## src/rtl/dmem_arb_pkg.sv

```systemverilog
// Shared types and helpers for the two-requester data memory arbiter.
// The byte merge is written at a maximum width so every arbiter instance can share it.
package dmem_arb_pkg;

    typedef enum logic {
        IDLE = 1'b0,
        RMW  = 1'b1
    } state_t;

    localparam int NUM_REQ        = 2;
    localparam int MAX_DATA_WIDTH = 512;
    localparam int MAX_STRB_WIDTH = MAX_DATA_WIDTH / 8;

    // Callers zero-extend narrower words and truncate the result back to their width.
    function automatic logic [MAX_DATA_WIDTH-1:0] mergeBytes(
        input logic [MAX_STRB_WIDTH-1:0] strb,
        input logic [MAX_DATA_WIDTH-1:0] newData,
        input logic [MAX_DATA_WIDTH-1:0] oldData
    );
        logic [MAX_DATA_WIDTH-1:0] merged;
        merged = oldData;
        for (int i = 0; i < MAX_STRB_WIDTH; i++) begin
            if (strb[i]) begin
                merged[8*i +: 8] = newData[8*i +: 8];
            end
        end
        return merged;
    endfunction

endpackage

```

## src/rtl/dmem_arbiter_rr_arbiter2.sv

```systemverilog
// Two-way round-robin grant logic; the last-grant register lives in the parent.
// last_grant = 1 means requester 1 was granted most recently, so requester 0 wins a tie.
module rr_arbiter2 (
    input  logic valid_0,
    input  logic valid_1,
    input  logic last_grant,
    output logic grant_0,
    output logic grant_1
);

    always_comb begin
        grant_0 = valid_0 && (!valid_1 || last_grant);
        grant_1 = valid_1 && (!valid_0 || !last_grant);
    end

endmodule

```

## src/rtl/dmem_arbiter.sv

```systemverilog
// Shares a single-port synchronous data memory between the load/store unit and the
// debug/loader port; partial writes become a read-modify-write because the memory has no byte enables.
module dmem_arbiter
    import dmem_arb_pkg::*;
#(
    parameter int DATA_WIDTH = 32,
    parameter int ADDR_WIDTH = 10
) (
    input  logic                    clock,
    input  logic                    reset,
    input  logic                    req_valid_0,
    output logic                    req_ready_0,
    input  logic                    req_write_0,
    input  logic [ADDR_WIDTH-1:0]   req_addr_0,
    input  logic [DATA_WIDTH-1:0]   req_wdata_0,
    input  logic [DATA_WIDTH/8-1:0] req_strb_0,
    output logic                    resp_valid_0,
    output logic [DATA_WIDTH-1:0]   resp_data_0,
    input  logic                    req_valid_1,
    output logic                    req_ready_1,
    input  logic                    req_write_1,
    input  logic [ADDR_WIDTH-1:0]   req_addr_1,
    input  logic [DATA_WIDTH-1:0]   req_wdata_1,
    input  logic [DATA_WIDTH/8-1:0] req_strb_1,
    output logic                    resp_valid_1,
    output logic [DATA_WIDTH-1:0]   resp_data_1,
    output logic                    busy,
    output logic                    mem_readEnable,
    output logic [ADDR_WIDTH-1:0]   mem_address,
    output logic                    mem_writeEnable,
    output logic [DATA_WIDTH-1:0]   mem_writeData,
    input  logic [DATA_WIDTH-1:0]   mem_readData
);

    localparam int STRB_WIDTH = DATA_WIDTH / 8;

    state_t                  state, stateNext;
    logic                    lastGrant;
    logic                    grant0, grant1;
    logic                    accept, selOwner, selWrite;
    logic                    isFull, isPartial;
    logic [ADDR_WIDTH-1:0]   selAddr;
    logic [DATA_WIDTH-1:0]   selWdata;
    logic [STRB_WIDTH-1:0]   selStrb;

    logic                    rmwOwner_p1;
    logic [ADDR_WIDTH-1:0]   rmwAddr_p1;
    logic [DATA_WIDTH-1:0]   rmwWdata_p1;
    logic [STRB_WIDTH-1:0]   rmwStrb_p1;
    logic [DATA_WIDTH-1:0]   merged;

    logic                    rspVld_p1;
    logic                    rspOwner_p1;
    logic                    rspRead_p1;

    rr_arbiter2 arb (
        .valid_0    (req_valid_0),
        .valid_1    (req_valid_1),
        .last_grant (lastGrant),
        .grant_0    (grant0),
        .grant_1    (grant1)
    );

    always_comb begin
        accept    = (state == IDLE) && (grant0 || grant1);
        selOwner  = grant1;
        selWrite  = grant1 ? req_write_1 : req_write_0;
        selAddr   = grant1 ? req_addr_1  : req_addr_0;
        selWdata  = grant1 ? req_wdata_1 : req_wdata_0;
        selStrb   = grant1 ? req_strb_1  : req_strb_0;
        isFull    = &selStrb;
        isPartial = !isFull && (|selStrb);
    end

    always_comb begin
        merged = DATA_WIDTH'(mergeBytes(MAX_STRB_WIDTH'(rmwStrb_p1),
                                        MAX_DATA_WIDTH'(rmwWdata_p1),
                                        MAX_DATA_WIDTH'(mem_readData)));
    end

    always_ff @(posedge clock) begin
        if (reset) begin
            state <= IDLE;
        end else begin
            state <= stateNext;
        end
    end

    always_comb begin
        stateNext = state;
        case (state)
            IDLE:    if (accept && selWrite && isPartial) stateNext = RMW;
            RMW:     stateNext = IDLE;
            default: stateNext = IDLE;
        endcase
    end

    always_comb begin
        req_ready_0     = (state == IDLE) && grant0;
        req_ready_1     = (state == IDLE) && grant1;
        busy            = (state == RMW);
        mem_readEnable  = 1'b0;
        mem_writeEnable = 1'b0;
        mem_address     = '0;
        mem_writeData   = '0;
        case (state)
            IDLE: begin
                if (accept) begin
                    if (!selWrite || isPartial) begin
                        mem_readEnable = 1'b1;
                        mem_address    = selAddr;
                    end else if (isFull) begin
                        mem_writeEnable = 1'b1;
                        mem_address     = selAddr;
                        mem_writeData   = selWdata;
                    end
                end
            end
            RMW: begin
                // A reset landing on the merge cycle drops the write.
                mem_writeEnable = !reset;
                mem_address     = rmwAddr_p1;
                mem_writeData   = merged;
            end
            default: ;
        endcase
    end

    // ---- stage p1: response and read-modify-write context ----
    always_ff @(posedge clock) begin
        if (reset) begin
            rspVld_p1 <= 1'b0;
            lastGrant <= 1'b1;
        end else begin
            rspVld_p1 <= (accept && !(selWrite && isPartial)) || (state == RMW);
            if (accept) lastGrant <= selOwner;
        end
    end

    always_ff @(posedge clock) begin
        rspOwner_p1 <= (state == RMW) ? rmwOwner_p1 : selOwner;
        rspRead_p1  <= (state == IDLE) && !selWrite;
        if (accept) begin
            rmwOwner_p1 <= selOwner;
            rmwAddr_p1  <= selAddr;
            rmwWdata_p1 <= selWdata;
            rmwStrb_p1  <= selStrb;
        end
    end

    always_comb begin
        resp_valid_0 = rspVld_p1 && !rspOwner_p1;
        resp_valid_1 = rspVld_p1 && rspOwner_p1;
        resp_data_0  = (resp_valid_0 && rspRead_p1) ? mem_readData : '0;
        resp_data_1  = (resp_valid_1 && rspRead_p1) ? mem_readData : '0;
    end

endmodule

```

## config.mk

```make
export PLATFORM = asap7
export DESIGN_NAME = dmem_arbiter
export DESIGN_NICKNAME = d
export VERILOG_FILES = /design/src/rtl/dmem_arb_pkg.sv /design/src/rtl/dmem_arbiter_rr_arbiter2.sv /design/src/rtl/dmem_arbiter.sv
export SDC_FILE = /design/constraint.sdc
export NUM_CORES = 1
export LEC_CHECK = 0
export BUFFER_PORTS_ARGS = -buffer_cell BUFx2_ASAP7_75t_R
export CELL_PAD_IN_SITES_DETAIL_PLACEMENT = 1
export CELL_PAD_IN_SITES_GLOBAL_PLACEMENT = 2
export CORE_ASPECT_RATIO = 0.7
export CORE_MARGIN = 1.5
export CORE_UTILIZATION = 28
export CORNER = BC
export DETAILED_ROUTE_END_ITERATION = 12
export PLACE_DENSITY = 0.95
export SLEW_MARGIN = 20
export SYNTH_ARGS = -nofsm -noshare
export SYNTH_HDL_FRONTEND = slang
export SYNTH_SLANG_ARGS = --single-unit
```

## constraint.sdc

```tcl
# times in ps, capacitances in fF
create_clock -name clock -period 500 [get_ports clock]
set_clock_uncertainty 5 [all_clocks]
set_input_delay 100 -clock clock [delete_from_list [all_inputs] [get_ports clock]]
set_output_delay 100 -clock clock [all_outputs]
set_load 2 [all_outputs]
```

==> flow_summary.json, run 1 <==
{
  "layout_common_cells": "BUFx2, AO21x1, AND2x2",
  "ys_types": 24,
  "gp_congestion": 0.568,
  "fin_tns_setup_ps": 0,
  "synth_warnings": 1,
  "num_io_pins": 243,
  "hold_class": "reg2reg",
  "finalMaxSlewViolations": 0,
  "cp_data_required_time_ps": 395,
  "setup_viol": 0,
  "dpl.cell_count": 792,
  "grt-ovfl-total": 0,
  "drt-pass1-iter-count": 2,
  "grt_pass1_vias": 5101,
  "rsz0062_at_grt": "false",
  "postSynthAreaPerCell_um2": 0.113,
  "crit_path_max_fanout": 29,
  "tightest_slew_ps": 248,
  "numClockSinks": 52,
  "vdd_drop_max_mv": 1.88,
  "num_antenna_cells": 0,
  "crit_slowest_cell": "BUFx3",
  "drt-initial-drc-count": 100,
  "relSlewSlack_pct": 22.6,
  "num_vias": 5554,
  "vias_per_cell": 6.94,
  "cts_resized": 0,
  "hold_slack_ps": 31.3,
  "yosysSeqAreaShare_pct": 26.6,
  "synthArstFlopShare_pct": 0,
  "status": "completed",
  "crit_arrival_ps": 303,
  "io_buffer_count": 242,
  "syn_nets": 635,
  "utilization_pct": 38.0,
  "cp_cell_sequence": "BUFx2 > INVx2 > AO21x1 > BUFx3 > AO21x1 > AOI21x1 > AO22x1 > BUFx2",
  "grt_max_degree": 79,
  "cp-end-kind": "primary output",
  "drv_cap": 0,
  "die_h_um": 14.9,
  "synthSimpleGateAreaFrac_pct": 30.5,
  "nNetsFinal": 843,
  "p_leak_uw": 0.0479,
  "yosys.area_share.adder_pct": 0,
  "start_util_pct": 28.9,
  "p_per_area_nw_per_um2": 7110,
  "core_um2": 197,
  "period_minus_slack_ps": 408,
  "die_x_um": 20.1,
  "routed_wl_mm": 2.03,
  "final_common_cell": "BUFx2",
  "final_cells": 800,
  "route.m4.wl_um": 305,
  "syn_area_um2": 57.1,
  "drt-m2-wl_um": 885,
  "route.detailed.drc": 0,
  "rows": 43,
  "detail-route-antenna-nets": 0,
  "clockBufferDepth": 2,
  "clk_latency_ps": 45,
  "synth_comb_area_leader": "compound AO/OA/AOI/OAI gates",
  "syn_inst": 505,
  "clk_pin_slew_ps": 23,
  "numCtsBuffers": 5,
  "clk_root_buffer_cell": "BUFx4",
  "slowest_delay_ps": 40,
  "m3_wirelength_um": 724,
  "dominantRegCellSynth": "DFFHQNx1",
  "yosys_register_bits": 52,
  "fp.dieArea_um2": 300,
  "drive_gt1_share_pct": 60.4,
  "clock.fmax_mhz": 2450,
  "synth-compound-area-share_pct": 34.7,
  "syn_to_final_growth_pct": 31.3,
  "ctsHoldBuffers": 0,
  "yosys.area_share.xor_xnor_pct": 0,
  "finalCritPeriodShare_pct": 81.6,
  "post-dp-hpwl_mm": 1.57,
  "ctsHtreeMaxLevel": 2,
  "cts_setup_buffers": 0,
  "wl_per_cell_um": 2.53,
  "grt_pass1_wl_mm": 3.01,
  "crit_path_start_kind": "input pin",
  "hold_viol_final": 0,
  "worstSetupPathType": "in2out",
  "track_usage_pct": 7.86,
  "cts_tree": "done"
}
[synth_stat cells (4+ instances only)]
cell type	count	share of area, %
INVx1	21	1.6
AO22x1	13	3.0
OA21x2	45	8.0
NOR2x1	34	5.2
AO21x1	80	12
OR2x2	10	1.5
AND2x2	77	12
NAND2x1	36	5.5
BUFx2	41	5.2
DFFHQNx1	52	27
AO22x2	29	7.4
OA211x2	8	1.6
AND3x1	33	5.1
AOI21x1	6	1.2
BUFx6f	4	1.0
[metal layers]
metal  part of all wire [%]  track usage (%)  vias to the layer above
M2                       44             19.2                     2878
M4                       15             4.98                      104
M6                        0                0                        0
M7                        0                0                        -
M1                        -                -                     2146
M5                      5.5             2.79                        0
M3                       36             12.1                      426
[report_power, final]
group / internal [uW] / total, uW / switching [uW]
registers: 191 / 221 / 30.1
clock network: 41.3 / 94.5 / 53.2
logic: 120 / 218 / 97.2
[worst paths after layout]
| path | startpoint | end | slack, ps | cells past startpoint |
|---|---|---|---|---|
| max | req_valid_1 | mem_address[8] | 92 | 8 |
| min | rmwOwner_p1 | rmwOwner_p1 | 31 | 1 |
| max reg2reg | busy | rmwWdata_p1[27] | 251 | 5 |
| min reg2reg | rmwOwner_p1 | rmwOwner_p1 | 31 | 1 |
[metrics by stage]
| stage | power [uW] | instance area [um^2] | setup slack, ps |
|---|---|---|---|
| 3_3_place_gp | 443 | 74.1 | 92.8 |
| 2_1_floorplan | 384 | 57.1 | 177 |
| 3_5_place_dp | 444 | 74.1 | 88.9 |
| 4_1_cts | 537 | 75.0 | 88.8 |
| 5_1_grt | 553 | 75.0 | 79.0 |
| 6_report | 533 | 75.0 | 91.8 |
[layout make-up]
| cell class | instances | area (um^2) |
|---|---|---|
| Clock buffer | 7 | 0.816 |
| Clock inverter | 1 | 0.0729 |
| Fill cell | 1366 | 123 |
| Inverter | 23 | 1.04 |
| Multi-Input combinational cell | 384 | 37.2 |
| Sequential cell | 52 | 15.2 |
| Tap cell | 86 | 2.51 |
| Timing Repair Buffer | 247 | 18.1 |
[flip-flops by register name, summed over array words and instances (netlist names)]
register     cells
rmwOwner_p1      1
busy             1
rspVld_p1        1
rspRead_p1       1
rmwAddr_p1      10
rspOwner_p1      1
rmwWdata_p1     32
rmwStrb_p1       4
lastGrant        1
[cells by family after synthesis]
group,count (synthesis)
buffers and inverters,69
AND/OR/NAND/NOR,198
AO/OA/AOI/OAI,186
flip-flops,52
[critical path, delay by kind of cell]
family	cells	cell delay, ps
buf+inv	4	82
compound gates	4	118
No activity file was read; power rests on OpenSTA's default activity.
==> inputs of run 2 (changes only) <==
--- a/config.mk
+++ b/config.mk
@@ -10,10 +10,10 @@
 export CELL_PAD_IN_SITES_GLOBAL_PLACEMENT = 2
 export CORE_ASPECT_RATIO = 0.7
 export CORE_MARGIN = 1.5
-export CORE_UTILIZATION = 28
+export CORE_UTILIZATION = 26
 export CORNER = BC
 export DETAILED_ROUTE_END_ITERATION = 12
-export PLACE_DENSITY = 0.95
+export PLACE_DENSITY = 0.92
 export SLEW_MARGIN = 20
 export SYNTH_ARGS = -nofsm -noshare
 export SYNTH_HDL_FRONTEND = slang
==> constraint.sdc (replaced) <==
# times in ps, capacitances in fF
create_clock -name clock -period 394 [get_ports clock]
set_clock_uncertainty 5 [all_clocks]
set_input_delay 78.8 -clock clock [delete_from_list [all_inputs] [get_ports clock]]
set_output_delay 78.8 -clock clock [all_outputs]
set_load 2 [all_outputs]
==> flow_summary.json, run 2 (same netlist as run 1, synthesis figures left out) <==
{
  "timing.reg2reg.worst_path_depth": 5,
  "track_usage_pct": 7.50,
  "clock.fmax_mhz": 2800,
  "layout_common_cells": "BUFx2, AO21x1, AND2x2",
  "cp-end-kind": "primary output",
  "crit_buf_inv": 2,
  "fill_cells": 1400,
  "fp.dieArea_um2": 319,
  "finalMaxSlewViolations": 0,
  "clk_root_buffer_cell": "BUFx4",
  "regToRegSetupSlack_ps": 184,
  "numCtsBuffers": 5,
  "utilization_pct": 35.2,
  "final_cells": 805,
  "relSlewSlack_pct": 36.5,
  "hold_viol_final": 0,
  "route.detailed.drc": 0,
  "min_from": "rmwOwner_p1",
  "grt_pass1_wl_mm": 3.03,
  "rows": 45,
  "grt_max_degree": 79,
  "clk_latency_ps": 45,
  "reg2reg_to": "rmwWdata_p1[7]",
  "p_per_area_nw_per_um2": 9210,
  "grt_pass1_vias": 5141,
  "post-dp-hpwl_mm": 1.58,
  "final_common_cell": "BUFx2",
  "crit_arrival_ps": 273,
  "num_antenna_cells": 0,
  "clk_pin_slew_ps": 22,
  "die_h_um": 15.4,
  "hold_class": "reg2reg",
  "num_vias": 5509,
  "clockBufferDepth": 2,
  "reg_top3": "rmwWdata_p1 (32), rmwAddr_p1 (10), rmwStrb_p1 (4)",
  "sw_frac_of_total_pct": 33.1,
  "cts_resized": 0,
  "syn_to_final_growth_pct": 32.2,
  "die_x_um": 20.7,
  "ctsHtreeMaxLevel": 2,
  "regToRegStartpoint": "busy",
  "p_seq_share_pct": 40.4,
  "cts_setup_buffers": 0,
  "fin_tns_setup_ps": 0,
  "crit_slowest_cell": "AND3x2",
  "whs_path_depth": 1,
  "num_io_pins": 243,
  "detail-route-antenna-nets": 0,
  "hold_end": "rmwOwner_p1",
  "crit_path_start_kind": "flop",
  "numClockSinks": 52,
  "ctsHoldBuffers": 0,
  "top_register": "rmwWdata_p1",
  "rsz0062_at_grt": "false",
  "drv_cap": 0,
  "drt-initial-drc-count": 102,
  "status": "completed",
  "grt-ovfl-total": 0,
  "internal_power_uw": 465,
  "tightest_slew_ps": 203,
  "io_buffer_count": 242,
  "cp_data_required_time_ps": 310,
  "largest_reg_flops": 32,
  "drt-pass1-iter-count": 4,
  "worstSetupPathType": "reg2out",
  "clkPwrFrac_pct": 20.2,
  "critPathTopFamily": "compound AO/OA/AOI/OAI gates",
  "drive_gt1_share_pct": 60.4,
  "cp_cell_sequence": "INVx2 > AO21x1 > AO21x2 > AND3x2 > AO22x2 > BUFx2",
  "start_util_pct": 26.6,
  "crit_path_max_fanout": 33,
  "routed_wl_mm": 2.06,
  "slowest_delay_ps": 51,
  "wl_per_cell_um": 2.55,
  "p_leak_uw": 0.0482,
  "setup_viol": 0,
  "vdd_drop_max_mv": 1.93,
  "nNetsFinal": 844,
  "gp_congestion": 0.572,
  "core_um2": 215,
  "vias_per_cell": 6.84,
  "finalCritPeriodShare_pct": 90.5,
  "period_minus_slack_ps": 357,
  "crit_path_start": "lastGrant",
  "p_switching_uw": 230,
  "p_comb_share_pct": 39.5,
  "cts_tree": "done",
  "dpl.cell_count": 797
}
==> run 2: changes by cell type in the layout (fill, tap and decap cells not counted) <==
cell    change
BUFx12      +1
BUFx2       -1
BUFx4f      +1
BUFx6f      +1
INVx3       -1
==> run 2: worst max-delay path by stage <==
stage                        endpoint  slack (ps)  depth (start not counted)
finish              mem_writeData[11]          37                          6
global route        mem_writeData[11]          26                          6
CTS                 mem_writeData[11]          43                          6
global placement    mem_writeData[16]          51                          8
detailed placement  mem_writeData[11]          50                          7
floorplan           mem_writeData[22]         114                          6
==> run 2: layout make-up <==
cell class / count / area [um^2] / share of cell area, %
inverters: 23 / 1.04 / 1.37
multi-input cells: 384 / 37.2 / 49.4
repair buffers: 248 / 18.3 / 24.2
well taps: 90 / 2.62 / 3.48
clock buffers: 8 / 1.09 / 1.45
flip-flops and latches: 52 / 15.2 / 20.1
==> run 2: power by group through the flow <==
stage | Clock [uW] | Combinational, uW | Sequential [uW]
after CTS | 145 | 277 | 281
after floorplan | 0 | 217 | 271
after global routing | 150 | 289 | 284
after detailed placement | 0 | 275 | 288
after global placement | 0 | 275 | 288
final | 140 | 274 | 281
==> run 2: routing by layer <==
metal / GRT usage [%] / wire (um) / vias up
M7: 0 / 0 / -
M6: 0 / 0 / 0
M5: 3.07 / 127 / 2
M4: 4.97 / 310 / 124
M3: 11.1 / 711 / 436
M2: 18.3 / 905 / 2799
M1: - / - / 2148
==> run 2: per-stage QoR <==
| step | total power, uW | cell area [um^2] | hold WS, ps | setup slack (ps) |
|---|---|---|---|---|
| after CTS | 703 | 75.4 | 31.0 | 42.5 |
| after detailed placement | 564 | 74.3 | 30.4 | 49.8 |
| after global placement | 564 | 74.3 | 30.1 | 51.4 |
| after global routing | 723 | 75.4 | 32.6 | 26.4 |
| after floorplan | 488 | 57.1 | 29.4 | 114 |
| final | 695 | 75.4 | 30.9 | 37.3 |
